$ cat src/rtl/control_sequencer.sv
// rtl/control_sequencer.sv - hardwired fetch/execute control unit for the Datapath
//
// Ports:
//   clk, clr (async active-low)          clock and reset
//   IR[31:0], con_out, stop              latched instruction, branch condition, halt request
//   *_out                                bus source selects (at most one active)
//   *_enable                             register load enables
//   IncPC, Read, con_in, Gra, Grb, Grc,
//   R_in, R_out, BA_out                  datapath controls
//   opcode[4:0]                          ALU operation
//   run, illegal                         executing flag, unsupported-opcode pulse
module control_sequencer #(
    parameter logic [4:0] ADD_OP = 5'b00011
) (
    input  logic        clk,
    input  logic        clr,
    input  logic [31:0] IR,
    input  logic        con_out,
    input  logic        stop,
    output logic        PC_out,
    output logic        ZHigh_out,
    output logic        ZLow_out,
    output logic        HI_out,
    output logic        LO_out,
    output logic        In_port_out,
    output logic        C_out,
    output logic        MDR_out,
    output logic        MDR_enable,
    output logic        MAR_enable,
    output logic        Z_enable,
    output logic        Y_enable,
    output logic        PC_enable,
    output logic        LO_enable,
    output logic        HI_enable,
    output logic        IR_enable,
    output logic        out_port_enable,
    output logic        RAM_write_enable,
    output logic        IncPC,
    output logic        Read,
    output logic        con_in,
    output logic        Gra,
    output logic        Grb,
    output logic        Grc,
    output logic        R_in,
    output logic        R_out,
    output logic        BA_out,
    output logic [4:0]  opcode,
    output logic        run,
    output logic        illegal
);

    localparam logic [4:0] OP_LD   = 5'b00000;
    localparam logic [4:0] OP_LDI  = 5'b00001;
    localparam logic [4:0] OP_ST   = 5'b00010;
    localparam logic [4:0] OP_ADD  = 5'b00011;
    localparam logic [4:0] OP_SUB  = 5'b00100;
    localparam logic [4:0] OP_AND  = 5'b01001;
    localparam logic [4:0] OP_OR   = 5'b01010;
    localparam logic [4:0] OP_ADDI = 5'b01011;
    localparam logic [4:0] OP_ANDI = 5'b01100;
    localparam logic [4:0] OP_ORI  = 5'b01101;
    localparam logic [4:0] OP_BR   = 5'b10010;
    localparam logic [4:0] OP_JR   = 5'b10011;
    localparam logic [4:0] OP_IN   = 5'b10101;
    localparam logic [4:0] OP_OUT  = 5'b10110;
    localparam logic [4:0] OP_NOP  = 5'b11001;
    localparam logic [4:0] OP_HALT = 5'b11010;

    typedef enum logic [3:0] {
        S_RESET, S_T0, S_T1, S_T2, S_T3, S_T4, S_T5, S_T6, S_T7, S_HALT
    } state_t;

    state_t     state, next_state;
    state_t     end_state;
    logic [4:0] ir_op;
    logic       unused_ir_bits;

    assign ir_op          = IR[31:27];
    assign unused_ir_bits = ^IR[26:0];

    // Every path back to T0 goes through here so a pending stop is honoured
    // only at an instruction boundary.
    assign end_state = stop ? S_HALT : S_T0;

    always_ff @(posedge clk or negedge clr) begin
        if (!clr) begin
            state <= S_RESET;
        end else begin
            state <= next_state;
        end
    end

    always_comb begin
        next_state       = state;
        PC_out           = 1'b0;
        ZHigh_out        = 1'b0;
        ZLow_out         = 1'b0;
        HI_out           = 1'b0;
        LO_out           = 1'b0;
        In_port_out      = 1'b0;
        C_out            = 1'b0;
        MDR_out          = 1'b0;
        MDR_enable       = 1'b0;
        MAR_enable       = 1'b0;
        Z_enable         = 1'b0;
        Y_enable         = 1'b0;
        PC_enable        = 1'b0;
        LO_enable        = 1'b0;
        HI_enable        = 1'b0;
        IR_enable        = 1'b0;
        out_port_enable  = 1'b0;
        RAM_write_enable = 1'b0;
        IncPC            = 1'b0;
        Read             = 1'b0;
        con_in           = 1'b0;
        Gra              = 1'b0;
        Grb              = 1'b0;
        Grc              = 1'b0;
        R_in             = 1'b0;
        R_out            = 1'b0;
        BA_out           = 1'b0;
        opcode           = 5'b00000;
        run              = 1'b0;
        illegal          = 1'b0;

        // RESET and HALT keep every output at zero, opcode included.
        if (state != S_RESET && state != S_HALT) begin
            run    = 1'b1;
            opcode = ir_op;
        end

        case (state)
            S_RESET: next_state = end_state;
            S_T0: begin
                PC_out     = 1'b1;
                MAR_enable = 1'b1;
                IncPC      = 1'b1;
                next_state = S_T1;
            end
            S_T1: begin
                Read       = 1'b1;
                MDR_enable = 1'b1;
                next_state = S_T2;
            end
            S_T2: begin
                MDR_out    = 1'b1;
                IR_enable  = 1'b1;
                next_state = S_T3;
            end
            S_T3: begin
                case (ir_op)
                    OP_LD, OP_LDI, OP_ST: begin
                        Grb = 1'b1; BA_out = 1'b1; Y_enable = 1'b1;
                        next_state = S_T4;
                    end
                    OP_ADD, OP_SUB, OP_AND, OP_OR, OP_ADDI, OP_ANDI, OP_ORI: begin
                        Grb = 1'b1; R_out = 1'b1; Y_enable = 1'b1;
                        next_state = S_T4;
                    end
                    OP_BR: begin
                        Gra = 1'b1; R_out = 1'b1; con_in = 1'b1;
                        next_state = S_T4;
                    end
                    OP_JR: begin
                        Gra = 1'b1; R_out = 1'b1; PC_enable = 1'b1;
                        next_state = end_state;
                    end
                    OP_IN: begin
                        In_port_out = 1'b1; Gra = 1'b1; R_in = 1'b1;
                        next_state = end_state;
                    end
                    OP_OUT: begin
                        Gra = 1'b1; R_out = 1'b1; out_port_enable = 1'b1;
                        next_state = end_state;
                    end
                    OP_NOP:  next_state = end_state;
                    OP_HALT: next_state = S_HALT;
                    default: begin
                        illegal    = 1'b1;
                        next_state = end_state;
                    end
                endcase
            end
            S_T4: begin
                next_state = S_T5;
                case (ir_op)
                    OP_LD, OP_LDI, OP_ST: begin
                        C_out = 1'b1; Z_enable = 1'b1; opcode = ADD_OP;
                    end
                    OP_ADD, OP_SUB, OP_AND, OP_OR: begin
                        Grc = 1'b1; R_out = 1'b1; Z_enable = 1'b1;
                    end
                    OP_ADDI, OP_ANDI, OP_ORI: begin
                        C_out = 1'b1; Z_enable = 1'b1;
                    end
                    OP_BR: begin
                        PC_out = 1'b1; Y_enable = 1'b1;
                    end
                    default: next_state = end_state;
                endcase
            end
            S_T5: begin
                case (ir_op)
                    OP_LD, OP_ST: begin
                        ZLow_out = 1'b1; MAR_enable = 1'b1;
                        next_state = S_T6;
                    end
                    OP_LDI, OP_ADD, OP_SUB, OP_AND, OP_OR, OP_ADDI, OP_ANDI, OP_ORI: begin
                        ZLow_out = 1'b1; Gra = 1'b1; R_in = 1'b1;
                        next_state = end_state;
                    end
                    OP_BR: begin
                        C_out = 1'b1; Z_enable = 1'b1; opcode = ADD_OP;
                        next_state = S_T6;
                    end
                    default: next_state = end_state;
                endcase
            end
            S_T6: begin
                case (ir_op)
                    OP_LD: begin
                        Read = 1'b1; MDR_enable = 1'b1;
                        next_state = S_T7;
                    end
                    // MDR loads from the register bus here, so Read stays low.
                    OP_ST: begin
                        Gra = 1'b1; R_out = 1'b1; MDR_enable = 1'b1;
                        next_state = S_T7;
                    end
                    OP_BR: begin
                        ZLow_out   = 1'b1;
                        PC_enable  = con_out;
                        next_state = end_state;
                    end
                    default: next_state = end_state;
                endcase
            end
            S_T7: begin
                next_state = end_state;
                case (ir_op)
                    OP_LD: begin
                        MDR_out = 1'b1; Gra = 1'b1; R_in = 1'b1;
                    end
                    OP_ST:   RAM_write_enable = 1'b1;
                    default: ;
                endcase
            end
            S_HALT:  next_state = S_HALT;
            default: next_state = S_RESET;
        endcase
    end

endmodule
$ cat config.mk
export PLATFORM = asap7
export DESIGN_NAME = control_sequencer
export DESIGN_NICKNAME = d
export VERILOG_FILES = /design/src/rtl/control_sequencer.sv
export SDC_FILE = /design/constraint.sdc
export NUM_CORES = 1
export LEC_CHECK = 0
export BUFFER_PORTS_ARGS = -buffer_cell BUFx2_ASAP7_75t_R
export CAP_MARGIN = 30
export CORE_UTILIZATION = 47
export CORNER = TC
export DETAILED_ROUTE_END_ITERATION = 12
export HOLD_SLACK_MARGIN = 15.0
export PLACE_DENSITY = 0.83
export SETUP_SLACK_MARGIN = 50.0
export SLEW_MARGIN = 15
export SYNTH_ARGS = -nofsm -noshare
export SYNTH_HDL_FRONTEND = slang
export SYNTH_SLANG_ARGS = --single-unit
$ cat constraint.sdc
# times in ps, capacitances in fF
create_clock -name clk -period 330 [get_ports clk]
set_clock_uncertainty 10 [all_clocks]
set_input_delay 0 -clock clk [delete_from_list [all_inputs] [get_ports clk]]
set_output_delay 0 -clock clk [all_outputs]
set_load 0.5 [all_outputs]
After elaboration in Yosys (flattened, before gate mapping)

Cells that the tools add are included.
Widths: inputs -> output; s select.

Bits of input ports: 36
Bits in registers: 4
Output and inout port bits: 34
Word-level logic and storage cells: 92

Reductions and logical operators: 16
Equal/unequal tests: 25
Muxes and demuxes: 50

Operators with widths:

| operator           | count |
|---|---|
| $pmux 4 s9         | 1 |
| $eq 5x5->1 const B | 6 |
| $mux 1             | 27 |
| $eq 5x4->1 const B | 5 |
| $pmux 1 s2         | 10 |
| $reduce_or 10->1   | 2 |
| $eq 4x3->1 const B | 4 |
| $mux 4             | 4 |
| $reduce_or 16->1   | 1 |
| $mux 5             | 3 |
| $reduce_or 11->1   | 1 |
| $eq 5x2->1 const B | 2 |
| $pmux 5 s2         | 1 |
| $eq 4x2->1 const B | 2 |
| $eq 4x4->1 const B | 2 |
| $pmux 4 s2         | 1 |
| $reduce_or 4->1    | 2 |
| $reduce_or 8->1    | 1 |
| $pmux 1 s3         | 2 |
| $reduce_or 3->1    | 2 |
| $reduce_or 6->1    | 1 |
| $eq 5x1->1 const B | 1 |
| $eq 5x3->1 const B | 1 |
| $logic_not 5->1    | 1 |
| other kinds (7)    | 8 |

Longest topological paths before layout

Gate-level depths: netlist of the first run.

Word-level depth: 5
Gate-level depth with buffers: 7
Depth with buffers taken out: 5

Least setup slack after synthesis of the first run

Ideal clock, no wire load.

Path type: reg-to-output
Start: reg state[2]
End: out Gra
Arrival time: 237.8 ps
Stages on the path, launching flop included: 8
Setup slack: 82.2 ps
Path through: DFFASRHQNx1 -> INVx3 -> AND4x1 -> BUFx6f -> AND2x4 -> AND4x1 -> BUFx6f -> OR4x2

Longest elaborated chain between the ends: 2

Ends and longest elaborated chain:

| what                                     | RTL line | RTL |
|---|---|---|
| start: declaration                       | 73       | `state_t state, next_state;` |
| start signal: assignment                 | 89       | `state <= next_state;` |
| $eq 4x4->1 or $eq 4x3->1 (tied branches) | 132      | `case (state)` |
| $pmux 1 s4 (*)                           | 132      |  |
| end: declaration                         | 41       | `output logic Gra,` |

Every way passes the cells marked *; elsewhere a longest branch is shown, timed or not.

Worst setup path in the final report of the first run

Start: reg state[1]
End: out Gra

The elaborated chain is that of the path after synthesis.

==> flow_results.xml, run 1 <==
<?xml version="1.0" encoding="UTF-8"?>
<metrics>
  <group name="critical_path">
    <metric name="worst_r2r_path_depth" unit="">7</metric>
    <metric name="path_class" unit="">reg2out</metric>
    <metric name="crit_path_top_delay_cell" unit="">DFFASRHQNx1</metric>
    <metric name="critical_path.top_delay_family" unit="">simple AND/OR/NAND/NOR gates</metric>
    <metric name="critical_path.startpoint_type" unit="">register</metric>
    <metric name="worst-r2r-setup-slack" unit="ps">63</metric>
    <metric name="cp_slowest_stage_delay" unit="ps">67</metric>
    <metric name="crit_chain" unit="">BUFx3 -&gt; AND4x2 -&gt; AO32x1 -&gt; AND2x2 -&gt; OR4x2 -&gt; BUFx3</metric>
    <metric name="dominant_cell_type_by_count_on_the_critical_path" unit="">BUFx3</metric>
    <metric name="cp_data_required_time" unit="ps">320</metric>
    <metric name="critical_path.reg2reg.endpoint" unit="">state[3]</metric>
    <metric name="timing.critical_path.fanout_max" unit="">4</metric>
    <metric name="end_kind" unit="">output port</metric>
    <metric name="timing.rr.start" unit="">state[1]</metric>
    <metric name="critical_path_buf_inv_count" unit="">2</metric>
    <metric name="worst-endpoint-arrival" unit="ps">270</metric>
  </group>
  <group name="synthesis">
    <metric name="synth_area" unit="um^2">16.5</metric>
    <metric name="ys_async_sr_fraction" unit="%">100</metric>
    <metric name="synthesized_area_divided_by_synthesized_cell_count" unit="um^2">0.105</metric>
    <metric name="synth_top_cells_by_area" unit="">AO21x1 (11%), DFFASRHQNx1 (9.2%), OA21x2 (6.8%)</metric>
    <metric name="syn-instance-count" unit="">157</metric>
    <metric name="synthesized_area_fraction_occupied_by_ao_oa_aoi_and_oai_cells" unit="%">30.5</metric>
    <metric name="main_combinational_cell_family_by_area_after_synthesis" unit="">simple AND/OR/NAND/NOR gates</metric>
    <metric name="total_number_of_yosys_warnings" unit="">1</metric>
    <metric name="synth_top_area_cell" unit="">AO21x1</metric>
    <metric name="synthXorXnorAreaFrac" unit="%">2.91</metric>
    <metric name="yosys.area.top_type_share" unit="%">10.6</metric>
    <metric name="synth_simple_gate_area_share" unit="%">37.3</metric>
    <metric name="register_bit_total_from_synthesis" unit="">4</metric>
    <metric name="dominantRegCellSynth" unit="">DFFASRHQNx1</metric>
    <metric name="share_of_synthesized_cell_area_in_full_adder_half_adder_and_majority_cells" unit="%">0</metric>
    <metric name="number_of_distinct_standard_cells_referenced_by_the_synthesized_netlist" unit="">36</metric>
    <metric name="yosysSeqAreaShare" unit="%">9.18</metric>
    <metric name="synth.most_common_cell" unit="">AO21x1</metric>
    <metric name="post_synth_most_frequent_cells" unit="">AO21x1 (20), AND2x2 (12), OA21x2 (11)</metric>
  </group>
  <group name="sta">
    <metric name="final-hold-violation-count" unit="">0</metric>
    <metric name="report.final.slew_viol_count" unit="">0</metric>
    <metric name="final-setup-viol-count" unit="">0</metric>
    <metric name="max_freq" unit="MHz">3570</metric>
    <metric name="layout_setup_ws" unit="ps">50.0</metric>
    <metric name="layout_worst_path_cycle_share" unit="%">84.8</metric>
    <metric name="layout_min_cycle_time" unit="ps">280</metric>
    <metric name="setup_repair_after_global_routing_missed_its_margin" unit="">yes</metric>
    <metric name="tightestPinTransition" unit="ps">86.5</metric>
    <metric name="holdWs" unit="ps">24.4</metric>
    <metric name="slew-limit-headroom" unit="%">73.0</metric>
    <metric name="setup_tns" unit="ps">0</metric>
  </group>
  <group name="routing">
    <metric name="detail_route.wirelength.m2" unit="um">121</metric>
    <metric name="drcViolationCount" unit="">0</metric>
    <metric name="first_iter_violations" unit="">50</metric>
    <metric name="num_vias" unit="">1668</metric>
    <metric name="vias_per_cell" unit="">6.84</metric>
    <metric name="wl_m4" unit="um">71</metric>
    <metric name="route.antenna.remaining_nets" unit="">0</metric>
    <metric name="m3_length" unit="um">184</metric>
    <metric name="wl_per_cell" unit="um">1.64</metric>
    <metric name="firstDrtPassIters" unit="">3</metric>
    <metric name="detail_route.wirelength" unit="um">401</metric>
  </group>
  <group name="global_route">
    <metric name="total_routing_usage_gr" unit="%">7.90</metric>
    <metric name="grt_pass1_vias" unit="">1450</metric>
    <metric name="global_route_wire_length_before_repair" unit="um">646</metric>
    <metric name="grt_start_max_net_pins" unit="">22</metric>
    <metric name="remaining_global_route_overflow" unit="">0</metric>
  </group>
  <group name="die">
    <metric name="dieArea" unit="um^2">62.9</metric>
    <metric name="floorplan.core_area" unit="um^2">33.4</metric>
    <metric name="initial_utilization" unit="%">49.5</metric>
    <metric name="row_count" unit="">21</metric>
    <metric name="io_pins" unit="">70</metric>
    <metric name="floorplan.die.width" unit="um">7.93</metric>
    <metric name="dieHeight" unit="um">7.93</metric>
  </group>
  <group name="cts">
    <metric name="cts-buffers-inserted" unit="">3</metric>
    <metric name="clk_pin_slew_worst_paths" unit="ps">10</metric>
    <metric name="clkLatencyLatePin" unit="ps">35</metric>
    <metric name="cts.sinks" unit="">4</metric>
    <metric name="cts_max_level" unit="">1</metric>
    <metric name="cts_root_buffer" unit="">BUFx2</metric>
    <metric name="tritoncts" unit="">built</metric>
    <metric name="cts.path.max_buffers" unit="">2</metric>
  </group>
  <group name="pwr">
    <metric name="p_sw_share" unit="%">41.4</metric>
    <metric name="cellLeakagePower" unit="nW">19.1</metric>
    <metric name="vdd_drop_max" unit="mV">9.24</metric>
    <metric name="p_switching" unit="mW">0.101</metric>
    <metric name="share_seq_of_total_power" unit="%">12.9</metric>
    <metric name="power.clock.fraction" unit="%">6.2</metric>
    <metric name="report.power.total" unit="mW">0.243</metric>
    <metric name="comb_power_share" unit="%">80.9</metric>
    <metric name="p_int" unit="mW">0.142</metric>
    <metric name="power-per-cell-area" unit="nW/um^2">12000</metric>
  </group>
  <group name="hold_path">
    <metric name="type_of_the_tightest_min_delay_check" unit="">in2reg</metric>
    <metric name="worst_hold_path.num_cells" unit="">5</metric>
    <metric name="holdPathEnd" unit="">state[3]</metric>
    <metric name="hold_path_startpoint" unit="">stop</metric>
  </group>
  <group name="cells_and_area">
    <metric name="largest_register_ff_count" unit="">4</metric>
    <metric name="area_growth_syn_to_layout" unit="%">22.9</metric>
    <metric name="drive_above_1_share" unit="%">52.5</metric>
    <metric name="final_design_area_no_fill" unit="um^2">20.3</metric>
    <metric name="final_nets" unit="">240</metric>
    <metric name="fin_cells" unit="">244</metric>
    <metric name="layout_top_registers" unit="">state: 4 flops</metric>
    <metric name="finalCoreUtilization" unit="%">60.8</metric>
    <metric name="top_register" unit="">state</metric>
    <metric name="insertedDiodeCount" unit="">0</metric>
  </group>
  <group name="outcome">
    <metric name="outcome" unit="">finished clean</metric>
  </group>
  <group name="placed_design">
    <metric name="inst_count_dp" unit="">226</metric>
    <metric name="place.gp.congestion" unit="">0.478</metric>
    <metric name="placement.io_buffers" unit="">37</metric>
    <metric name="pre_cts_ws" unit="ps">50.3</metric>
    <metric name="placedInstanceArea" unit="um^2">18.6</metric>
    <metric name="place_hpwl" unit="um">282</metric>
  </group>
  <group name="job">
    <metric name="drv_cap" unit="">0</metric>
  </group>
</metrics>
[kinds of logic (layout without fill, tap and decap cells)]
logic type | after synthesis | count (layout)
XOR/XNOR | 3 | 3
other | 2 | 9
buffers and inverters | 34 | 72
flip-flops | 4 | 4
AND/OR/NAND/NOR | 66 | 66
AO/OA/AOI/OAI | 48 | 48
[cells in the final DEF, fill, tap and decap left out, types with 2 or more instances in the layout]
master / instances
AO32x1: 7
TIELOx1: 5
OA21x2: 11
OA211x2: 2
AND2x2: 12
INVx1: 8
DFFASRHQNx1: 4
INVx2: 3
AO21x1: 20
NOR2x1: 9
OR2x2: 5
BUFx3: 14
OAI21x1: 3
TIEHIx1: 4
XOR2x2: 3
AND4x2: 3
NAND2x1: 8
AO221x1: 2
BUFx2: 44
AND3x1: 7
OR3x1: 3
AND4x1: 6
OR4x1: 6
[final cells by class]
class,instances,area (um^2)
tap,42,1.22
multi-input combinational,117,11.8
clock buffer,3,0.219
timing repair buffer,56,4.36
sequential,4,1.52
inverter,13,0.744
fill,217,13.1
tie,9,0.394
[power groups by stage]
stage          clock (mW)  sequential, mW  combinational, mW
6_report           0.0150          0.0313              0.196
5_1_grt            0.0161          0.0315              0.204
4_1_cts            0.0149          0.0311              0.186
3_5_place_dp            0          0.0360              0.167
2_1_floorplan           0          0.0314              0.140
3_3_place_gp            0          0.0358              0.166
[worst max-delay path by stage]
stage	start	to	slack, ps	cells past startpoint
after CTS	state[0]	Gra	51	6
after global placement	state[1]	Gra	52	6
after detailed placement	state[1]	Gra	50	6
after global routing	state[1]	Gra	44	6
after floorplan	state[2]	Gra	82	7
final	state[1]	Gra	50	6
[per-layer routing]
metal  part of all wire (%)  global-route usage (%)  vias up
M4                       18                    3.03       32
M7                        0                       0        -
M1                        -                       -      639
M5                      5.7                    3.07        0
M6                        0                       0        0
M3                       46                    14.7      174
M2                       30                    17.9      823
[worst register-to-register path: stages (launching register included)]
cell	delay, ps
DFFASRHQNx1	65
BUFx3	25
AND4x2	44
BUFx3	22
BUFx3	18
OA21x2	22
AO32x1	24
OR4x1	18
[repair_timing]
action                                 4_1_cts  5_1_grt
setup buffers                                6        3
gates cloned                                 0        0
setup endpoints to repair                    8        5
endpoints found under the hold margin        5        0
hold buffers                                 6        0
resized for setup                            6        3
pin swaps                                    2        2
Power figures use the tool's default switching activity.
==> inputs of run 2 (changes only) <==
Settings changed: ABC_AREA from default to 1, CORE_UTILIZATION 47 to 40, PLACE_DENSITY 0.83 to 0.79.
Clock period 330 ps to 245 ps, I/O delays scaled along.
==> flow_results.xml, run 2 <==
<?xml version="1.0" encoding="UTF-8"?>
<metrics>
  <group name="outcome">
    <metric name="outcome" unit="">complete, but fails checks</metric>
    <metric name="violations" unit="">negative setup slack</metric>
  </group>
  <group name="sta">
    <metric name="final-setup-viol-count" unit="">30</metric>
    <metric name="layout_min_cycle_time" unit="ps">286</metric>
    <metric name="holdWs" unit="ps">22.6</metric>
    <metric name="final-hold-violation-count" unit="">0</metric>
    <metric name="setup_repair_after_global_routing_missed_its_margin" unit="">yes</metric>
    <metric name="layout_worst_path_cycle_share" unit="%">117</metric>
    <metric name="tightestPinTransition" unit="ps">53.1</metric>
    <metric name="max_freq" unit="MHz">3500</metric>
    <metric name="slew-limit-headroom" unit="%">83.4</metric>
    <metric name="setup_tns" unit="ps">-719</metric>
    <metric name="report.final.slew_viol_count" unit="">0</metric>
    <metric name="layout_setup_ws" unit="ps">-40.9</metric>
  </group>
  <group name="placed_design">
    <metric name="pre_cts_ws" unit="ps">6.05</metric>
    <metric name="place_hpwl" unit="um">286</metric>
    <metric name="placement.io_buffers" unit="">37</metric>
    <metric name="place.gp.congestion" unit="">0.471</metric>
    <metric name="placedInstanceArea" unit="um^2">18.2</metric>
  </group>
  <group name="critical_path">
    <metric name="path_class" unit="">reg2out</metric>
    <metric name="worst_r2r_path_depth" unit="">10</metric>
    <metric name="critical_path.top_delay_family" unit="">simple AND/OR/NAND/NOR gates</metric>
    <metric name="timing.critical_path.fanout_max" unit="">5</metric>
    <metric name="critical_path_buf_inv_count" unit="">3</metric>
    <metric name="end_kind" unit="">output port</metric>
    <metric name="crit_chain" unit="">INVx2 -&gt; AND3x4 -&gt; INVx4 -&gt; OR3x1 -&gt; AND2x4 -&gt; AND3x2 -&gt; BUFx3</metric>
    <metric name="worst-endpoint-arrival" unit="ps">276</metric>
    <metric name="critical_path.startpoint_type" unit="">register</metric>
    <metric name="crit_path_top_delay_cell" unit="">DFFASRHQNx1</metric>
    <metric name="cp_num_cells" unit="">7</metric>
    <metric name="cp_slowest_stage_delay" unit="ps">75</metric>
    <metric name="cp_data_required_time" unit="ps">235</metric>
  </group>
  <group name="cells_and_area">
    <metric name="area_growth_syn_to_layout" unit="%">68.0</metric>
    <metric name="top_register" unit="">state</metric>
    <metric name="drive_above_1_share" unit="%">59.9</metric>
    <metric name="final_design_area_no_fill" unit="um^2">23.6</metric>
    <metric name="multi_input_area" unit="um^2">11.7</metric>
    <metric name="layout_top_registers" unit="">state: 4 flops</metric>
    <metric name="n_fill_cell" unit="">144</metric>
    <metric name="insertedDiodeCount" unit="">0</metric>
    <metric name="final-seq-area" unit="um^2">1.52</metric>
    <metric name="final_nets" unit="">255</metric>
    <metric name="largest_register_ff_count" unit="">4</metric>
    <metric name="layout.cells.most_common_list" unit="">BUFx3 (42), BUFx2 (25), NOR2x1 (13), BUFx6f (13)</metric>
    <metric name="finalCoreUtilization" unit="%">70.7</metric>
    <metric name="final_common_cell" unit="">BUFx3</metric>
  </group>
  <group name="routing">
    <metric name="detail_route.wirelength" unit="um">517</metric>
    <metric name="detail_route.wirelength.m2" unit="um">170</metric>
    <metric name="m3_length" unit="um">261</metric>
    <metric name="first_iter_violations" unit="">35</metric>
    <metric name="drcViolationCount" unit="">0</metric>
    <metric name="wl_per_cell" unit="um">2.00</metric>
    <metric name="wl_m4" unit="um">60</metric>
    <metric name="route.antenna.remaining_nets" unit="">0</metric>
    <metric name="firstDrtPassIters" unit="">2</metric>
    <metric name="num_vias" unit="">1598</metric>
    <metric name="vias_per_cell" unit="">6.17</metric>
  </group>
  <group name="synthesis">
    <metric name="syn-instance-count" unit="">138</metric>
    <metric name="synthesized_area_divided_by_synthesized_cell_count" unit="um^2">0.102</metric>
    <metric name="dominantRegCellSynth" unit="">DFFASRHQNx1</metric>
    <metric name="synth_top_area_cell" unit="">DFFASRHQNx1</metric>
    <metric name="post_synth_most_frequent_cells" unit="">NOR2x1 (17), AND3x1 (16), INVx1 (14)</metric>
    <metric name="yosysSeqAreaShare" unit="%">10.8</metric>
    <metric name="register_bit_total_from_synthesis" unit="">4</metric>
    <metric name="synth_area" unit="um^2">14.0</metric>
    <metric name="synth_top_cells_by_area" unit="">DFFASRHQNx1 (11%), NOR2x1 (11%), AND3x1 (10%)</metric>
    <metric name="yosys.area.top_type_share" unit="%">10.8</metric>
    <metric name="synth.most_common_cell" unit="">NOR2x1</metric>
    <metric name="total_number_of_yosys_warnings" unit="">1</metric>
    <metric name="ys_async_sr_fraction" unit="%">100</metric>
    <metric name="number_of_distinct_standard_cells_referenced_by_the_synthesized_netlist" unit="">32</metric>
  </group>
  <group name="cts">
    <metric name="cts.sinks" unit="">4</metric>
    <metric name="cts-buffers-inserted" unit="">3</metric>
    <metric name="clkLatencyLatePin" unit="ps">39</metric>
    <metric name="tritoncts" unit="">built</metric>
    <metric name="clk_pin_slew_worst_paths" unit="ps">14</metric>
    <metric name="cts_max_level" unit="">1</metric>
    <metric name="cts_root_buffer" unit="">BUFx2</metric>
    <metric name="cts.path.max_buffers" unit="">2</metric>
  </group>
  <group name="global_route">
    <metric name="grt_start_max_net_pins" unit="">9</metric>
    <metric name="grt_pass1_vias" unit="">1368</metric>
    <metric name="global_route_wire_length_before_repair" unit="um">640</metric>
    <metric name="remaining_global_route_overflow" unit="">0</metric>
    <metric name="grt.busiest_layer" unit="">M2</metric>
    <metric name="total_routing_usage_gr" unit="%">8.19</metric>
    <metric name="global_route.usage.m2" unit="%">17.5</metric>
    <metric name="use_m3" unit="%">16.3</metric>
    <metric name="grt.m4_usage" unit="%">3.79</metric>
  </group>
  <group name="pwr">
    <metric name="vdd_drop_max" unit="mV">17.2</metric>
    <metric name="cellLeakagePower" unit="nW">27.1</metric>
    <metric name="power-per-cell-area" unit="nW/um^2">18000</metric>
  </group>
  <group name="die">
    <metric name="initial_utilization" unit="%">42.1</metric>
    <metric name="row_count" unit="">21</metric>
    <metric name="dieHeight" unit="um">7.92</metric>
    <metric name="floorplan.die.width" unit="um">7.92</metric>
    <metric name="io_pins" unit="">70</metric>
    <metric name="dieArea" unit="um^2">62.8</metric>
    <metric name="floorplan.core_area" unit="um^2">33.4</metric>
  </group>
  <group name="job">
    <metric name="drv_cap" unit="">0</metric>
  </group>
  <group name="hold_path">
    <metric name="type_of_the_tightest_min_delay_check" unit="">in2async</metric>
  </group>
</metrics>
## run 2: cell count changes in the layout (fill, tap and decap cells not counted), sizes merged, moves of 6 or more
cell | previous run | this run
AO21 | 20 | 9
NOR2 | 9 | 22
AND4 | 9 | 3
AOI21 | 0 | 6
OAI21 | 3 | 10
AND3 | 9 | 18
AND2 | 13 | 6
OR4 | 7 | 1
BUF | 59 | 81
INV | 13 | 21
AO32 | 7 | 1
NAND2 | 8 | 16
OA21 | 11 | 3
## run 2: final timing paths
kind | slack (ps) | end | startpoint
max | -41 | opcode[4] | state[0]
min | 23 | state[0] | clr
max reg2reg | -40 | state[3] | state[0]
min reg2reg | 108 | state[1] | state[1]
max in group asynchronous | 182 | state[3] | clr
min in group clk | 24 | state[0] | IR[27]
## run 2: cell families after synthesis
group	count (synthesis)	synth area share [%]
buf+inv	30	13.9
simple gates	71	50.7
flops	4	10.8
other cells	2	0.623
compound gates	31	24.0
## run 2: metrics by stage
| step | total power, mW | instances |
|---|---|---|
| 6_report | 0.424 | 259 |
| 5_1_grt | 0.438 | 259 |
| 4_1_cts | 0.336 | 245 |
| 3_5_place_dp | 0.255 | 221 |
| 3_3_place_gp | 0.253 | 221 |
| 2_1_floorplan | 0.194 | 145 |
## run 2: what timing repair did
action,CTS,global route
endpoints found under the hold margin,5,0
pin swaps,13,7
gates resized for setup,42,19
setup buffers,13,14
hold buffers,8,0
gates cloned,0,0
setup endpoints to repair,33,33
## run 2: final cells by class
cell class,instances,share of cell area [%]
clock buffer,3,0.927
inverter,21,5.13
multi-input combinational,102,49.8
sequential,4,6.43
tap,42,5.19
tie,9,1.67
timing repair buffer,78,30.9
## run 2: routing by layer
layer,share of wire (%),vias up
M1,-,596
M2,33,840
M3,50,134
M4,12,28
M5,5.0,0
M6,0,0
M7,0,-
## run 2: worst reg2reg max path: cells and delay by family (launching register included)
family,cells,stage delay [ps]
simple gates,3,58
buf+inv,6,105
flops,1,75
compound gates,1,15
## run 2: power breakdown
group          leakage (nW)  internal (mW)  total, mW  switching, mW
sequential            0.659         0.0319     0.0447         0.0128
combinational          26.2          0.200      0.356          0.156
clock                 0.205         0.0124     0.0230         0.0106
total                  27.1          0.244      0.424          0.180
==> inputs of run 3 (changes only) <==
Settings changed: BUFFER_PORTS_ARGS -buffer_cell BUFx2_ASAP7_75t_R to default, CAP_MARGIN 30 to 20, CORE_UTILIZATION 40 to 57, DONT_BUFFER_PORTS from default to 1.
==> flow_results.xml, run 3 (synthesized netlist as in run 2, its figures left out) <==
<?xml version="1.0" encoding="UTF-8"?>
<metrics>
  <group name="outcome">
    <metric name="outcome" unit="">complete, but fails checks</metric>
    <metric name="violations" unit="">negative setup slack</metric>
  </group>
  <group name="job">
    <metric name="drv_cap" unit="">0</metric>
  </group>
  <group name="global_route">
    <metric name="total_routing_usage_gr" unit="%">9.32</metric>
    <metric name="grt_pass1_vias" unit="">1265</metric>
    <metric name="global_route_wire_length_before_repair" unit="um">589</metric>
    <metric name="grt_start_max_net_pins" unit="">9</metric>
    <metric name="remaining_global_route_overflow" unit="">0</metric>
  </group>
  <group name="pwr">
    <metric name="power-per-cell-area" unit="nW/um^2">17000</metric>
    <metric name="p_switching" unit="mW">0.160</metric>
    <metric name="p_int" unit="mW">0.186</metric>
    <metric name="cellLeakagePower" unit="nW">20.9</metric>
    <metric name="vdd_drop_max" unit="mV">11.2</metric>
    <metric name="p_sw_share" unit="%">46.2</metric>
    <metric name="share_seq_of_total_power" unit="%">12.3</metric>
    <metric name="power.clock.fraction" unit="%">6.0</metric>
    <metric name="report.power.total" unit="mW">0.346</metric>
    <metric name="comb_power_share" unit="%">81.7</metric>
  </group>
  <group name="sta">
    <metric name="layout_worst_path_cycle_share" unit="%">109</metric>
    <metric name="slew-limit-headroom" unit="%">74.3</metric>
    <metric name="max_freq" unit="MHz">3730</metric>
    <metric name="layout_setup_ws" unit="ps">-23.0</metric>
    <metric name="setup_repair_after_global_routing_missed_its_margin" unit="">yes</metric>
    <metric name="tightestPinTransition" unit="ps">82.2</metric>
    <metric name="report.final.slew_viol_count" unit="">0</metric>
    <metric name="final-setup-viol-count" unit="">16</metric>
    <metric name="final-hold-violation-count" unit="">0</metric>
    <metric name="holdWs" unit="ps">15.4</metric>
    <metric name="layout_min_cycle_time" unit="ps">268</metric>
  </group>
  <group name="cells_and_area">
    <metric name="drive_above_1_share" unit="%">52.2</metric>
    <metric name="n_fill_cell" unit="">95</metric>
    <metric name="final_nets" unit="">222</metric>
    <metric name="final-seq-area" unit="um^2">1.52</metric>
    <metric name="area_growth_syn_to_layout" unit="%">44.9</metric>
    <metric name="multi_input_area" unit="um^2">11.9</metric>
    <metric name="largest_register_ff_count" unit="">4</metric>
    <metric name="top_register" unit="">state</metric>
    <metric name="finalCoreUtilization" unit="%">85.2</metric>
    <metric name="layout.cells.most_common_list" unit="">BUFx2 (21), BUFx3 (21), NOR2x1 (14), INVx1 (10), OAI21x1 (10)</metric>
    <metric name="fin_cells" unit="">220</metric>
    <metric name="insertedDiodeCount" unit="">0</metric>
    <metric name="layout_top_registers" unit="">state: 4 flops</metric>
  </group>
  <group name="die">
    <metric name="floorplan.core_area" unit="um^2">23.9</metric>
    <metric name="dieArea" unit="um^2">48.5</metric>
    <metric name="dieHeight" unit="um">6.96</metric>
    <metric name="floorplan.die.width" unit="um">6.96</metric>
    <metric name="io_pins" unit="">70</metric>
    <metric name="row_count" unit="">18</metric>
    <metric name="initial_utilization" unit="%">58.8</metric>
  </group>
  <group name="critical_path">
    <metric name="critical_path.startpoint" unit="">state[3]</metric>
    <metric name="crit_chain" unit="">INVx2 -&gt; NOR2x2 -&gt; AND3x4 -&gt; INVx5 -&gt; OR3x1 -&gt; AND2x4 -&gt; AND3x2</metric>
    <metric name="critical_path_buf_inv_count" unit="">2</metric>
    <metric name="cp_data_required_time" unit="ps">235</metric>
    <metric name="path_class" unit="">reg2out</metric>
    <metric name="end_kind" unit="">output port</metric>
    <metric name="critical_path.top_delay_family" unit="">simple AND/OR/NAND/NOR gates</metric>
    <metric name="worst-endpoint-arrival" unit="ps">258</metric>
    <metric name="crit_path_top_delay_cell" unit="">DFFASRHQNx1</metric>
    <metric name="critical_path.startpoint_type" unit="">register</metric>
    <metric name="cp_slowest_stage_delay" unit="ps">64</metric>
    <metric name="timing.critical_path.fanout_max" unit="">4</metric>
    <metric name="timing.rr.start" unit="">state[0]</metric>
  </group>
  <group name="cts">
    <metric name="cts.path.max_buffers" unit="">2</metric>
    <metric name="clkLatencyLatePin" unit="ps">35</metric>
    <metric name="cts.sinks" unit="">4</metric>
    <metric name="cts-buffers-inserted" unit="">3</metric>
    <metric name="clk_pin_slew_worst_paths" unit="ps">10</metric>
    <metric name="tritoncts" unit="">built</metric>
    <metric name="cts_root_buffer" unit="">BUFx2</metric>
    <metric name="cts_max_level" unit="">1</metric>
  </group>
  <group name="routing">
    <metric name="num_vias" unit="">1458</metric>
    <metric name="firstDrtPassIters" unit="">3</metric>
    <metric name="route.antenna.remaining_nets" unit="">0</metric>
    <metric name="detail_route.wirelength" unit="um">476</metric>
    <metric name="vias_per_cell" unit="">6.63</metric>
    <metric name="first_iter_violations" unit="">41</metric>
    <metric name="drcViolationCount" unit="">0</metric>
    <metric name="wl_per_cell" unit="um">2.16</metric>
  </group>
  <group name="hold_path">
    <metric name="type_of_the_tightest_min_delay_check" unit="">in2reg</metric>
    <metric name="hold_path_startpoint" unit="">IR[27]</metric>
  </group>
  <group name="placed_design">
    <metric name="placement.io_buffers" unit="">0</metric>
    <metric name="place_hpwl" unit="um">270</metric>
    <metric name="inst_count_dp" unit="">176</metric>
    <metric name="place.gp.congestion" unit="">0.533</metric>
  </group>
</metrics>
-- run 3: cell count changes in the layout (fill, tap and decap cells not counted), moves of 2 or more --
cell	before	now
BUFx2	25	21
BUFx3	42	21
BUFx6f	13	4
INVx1	8	10
INVx2	10	8
-- run 3: tightest hold or removal path, cell delays in order --
cell	delay [ps]
BUFx2	21
OR4x1	21
OAI21x1	9
AOI21x1	13
NAND2x2	8
-- run 3: layout make-up --
| type | instances | area share, % |
|---|---|---|
| Tie cell | 9 | 1.94 |
| Tap cell | 36 | 5.16 |
| Sequential cell | 4 | 7.46 |
| Clock buffer | 3 | 1.08 |
| Inverter | 21 | 5.88 |
| Timing Repair Buffer | 45 | 20.2 |
| Multi-Input combinational cell | 102 | 58.3 |
-- run 3: what timing repair did --
item / in CTS / in global routing
hold endpoints to repair: 14 / 0
pin swaps: 3 / 11
gates resized for setup: 6 / 26
setup buffers: 9 / 14
endpoints found under the setup margin: 31 / 31
hold buffers: 18 / 0
-- run 3: power by group through the flow --
stage | registers, mW | clock network (mW) | logic, mW
finish | 0.0424 | 0.0208 | 0.283
global placement | 0.0432 | 0 | 0.171
global route | 0.0429 | 0.0221 | 0.290
CTS | 0.0400 | 0.0198 | 0.214
detailed placement | 0.0437 | 0 | 0.173
floorplan | 0.0445 | 0 | 0.149
-- run 3: metal layers --
metal  wire length (um)  vias up  GRT usage [%]
M1                    -      530              -
M2                  147      772           18.6
M3                  242      135           19.8
M4                   63       21           2.98
M6                    0        0              0
M7                    0        -              0
M5                   22        0           3.91
-- run 3: metrics by stage --
stage,setup TNS (ps),setup WS [ps],cell area (um^2)
floorplan,0,18.1,14.6
global placement,0,12.0,15.1
detailed placement,0,9.69,15.1
CTS,-50.3,-11.5,17.7
global route,-242,-27.6,20.3
finish,-157,-23.0,20.3
-- run 3: worst paths after layout --
path | cells after the start | to | slack (ps)
hold reg to reg | 3 | state[0] | 107
min in group asynchronous | 6 | state[0] | 28
setup reg to reg | 8 | state[3] | -8
setup / recovery | 7 | opcode[4] | -23
hold / removal | 5 | state[3] | 15
max in group asynchronous | 6 | state[3] | 180
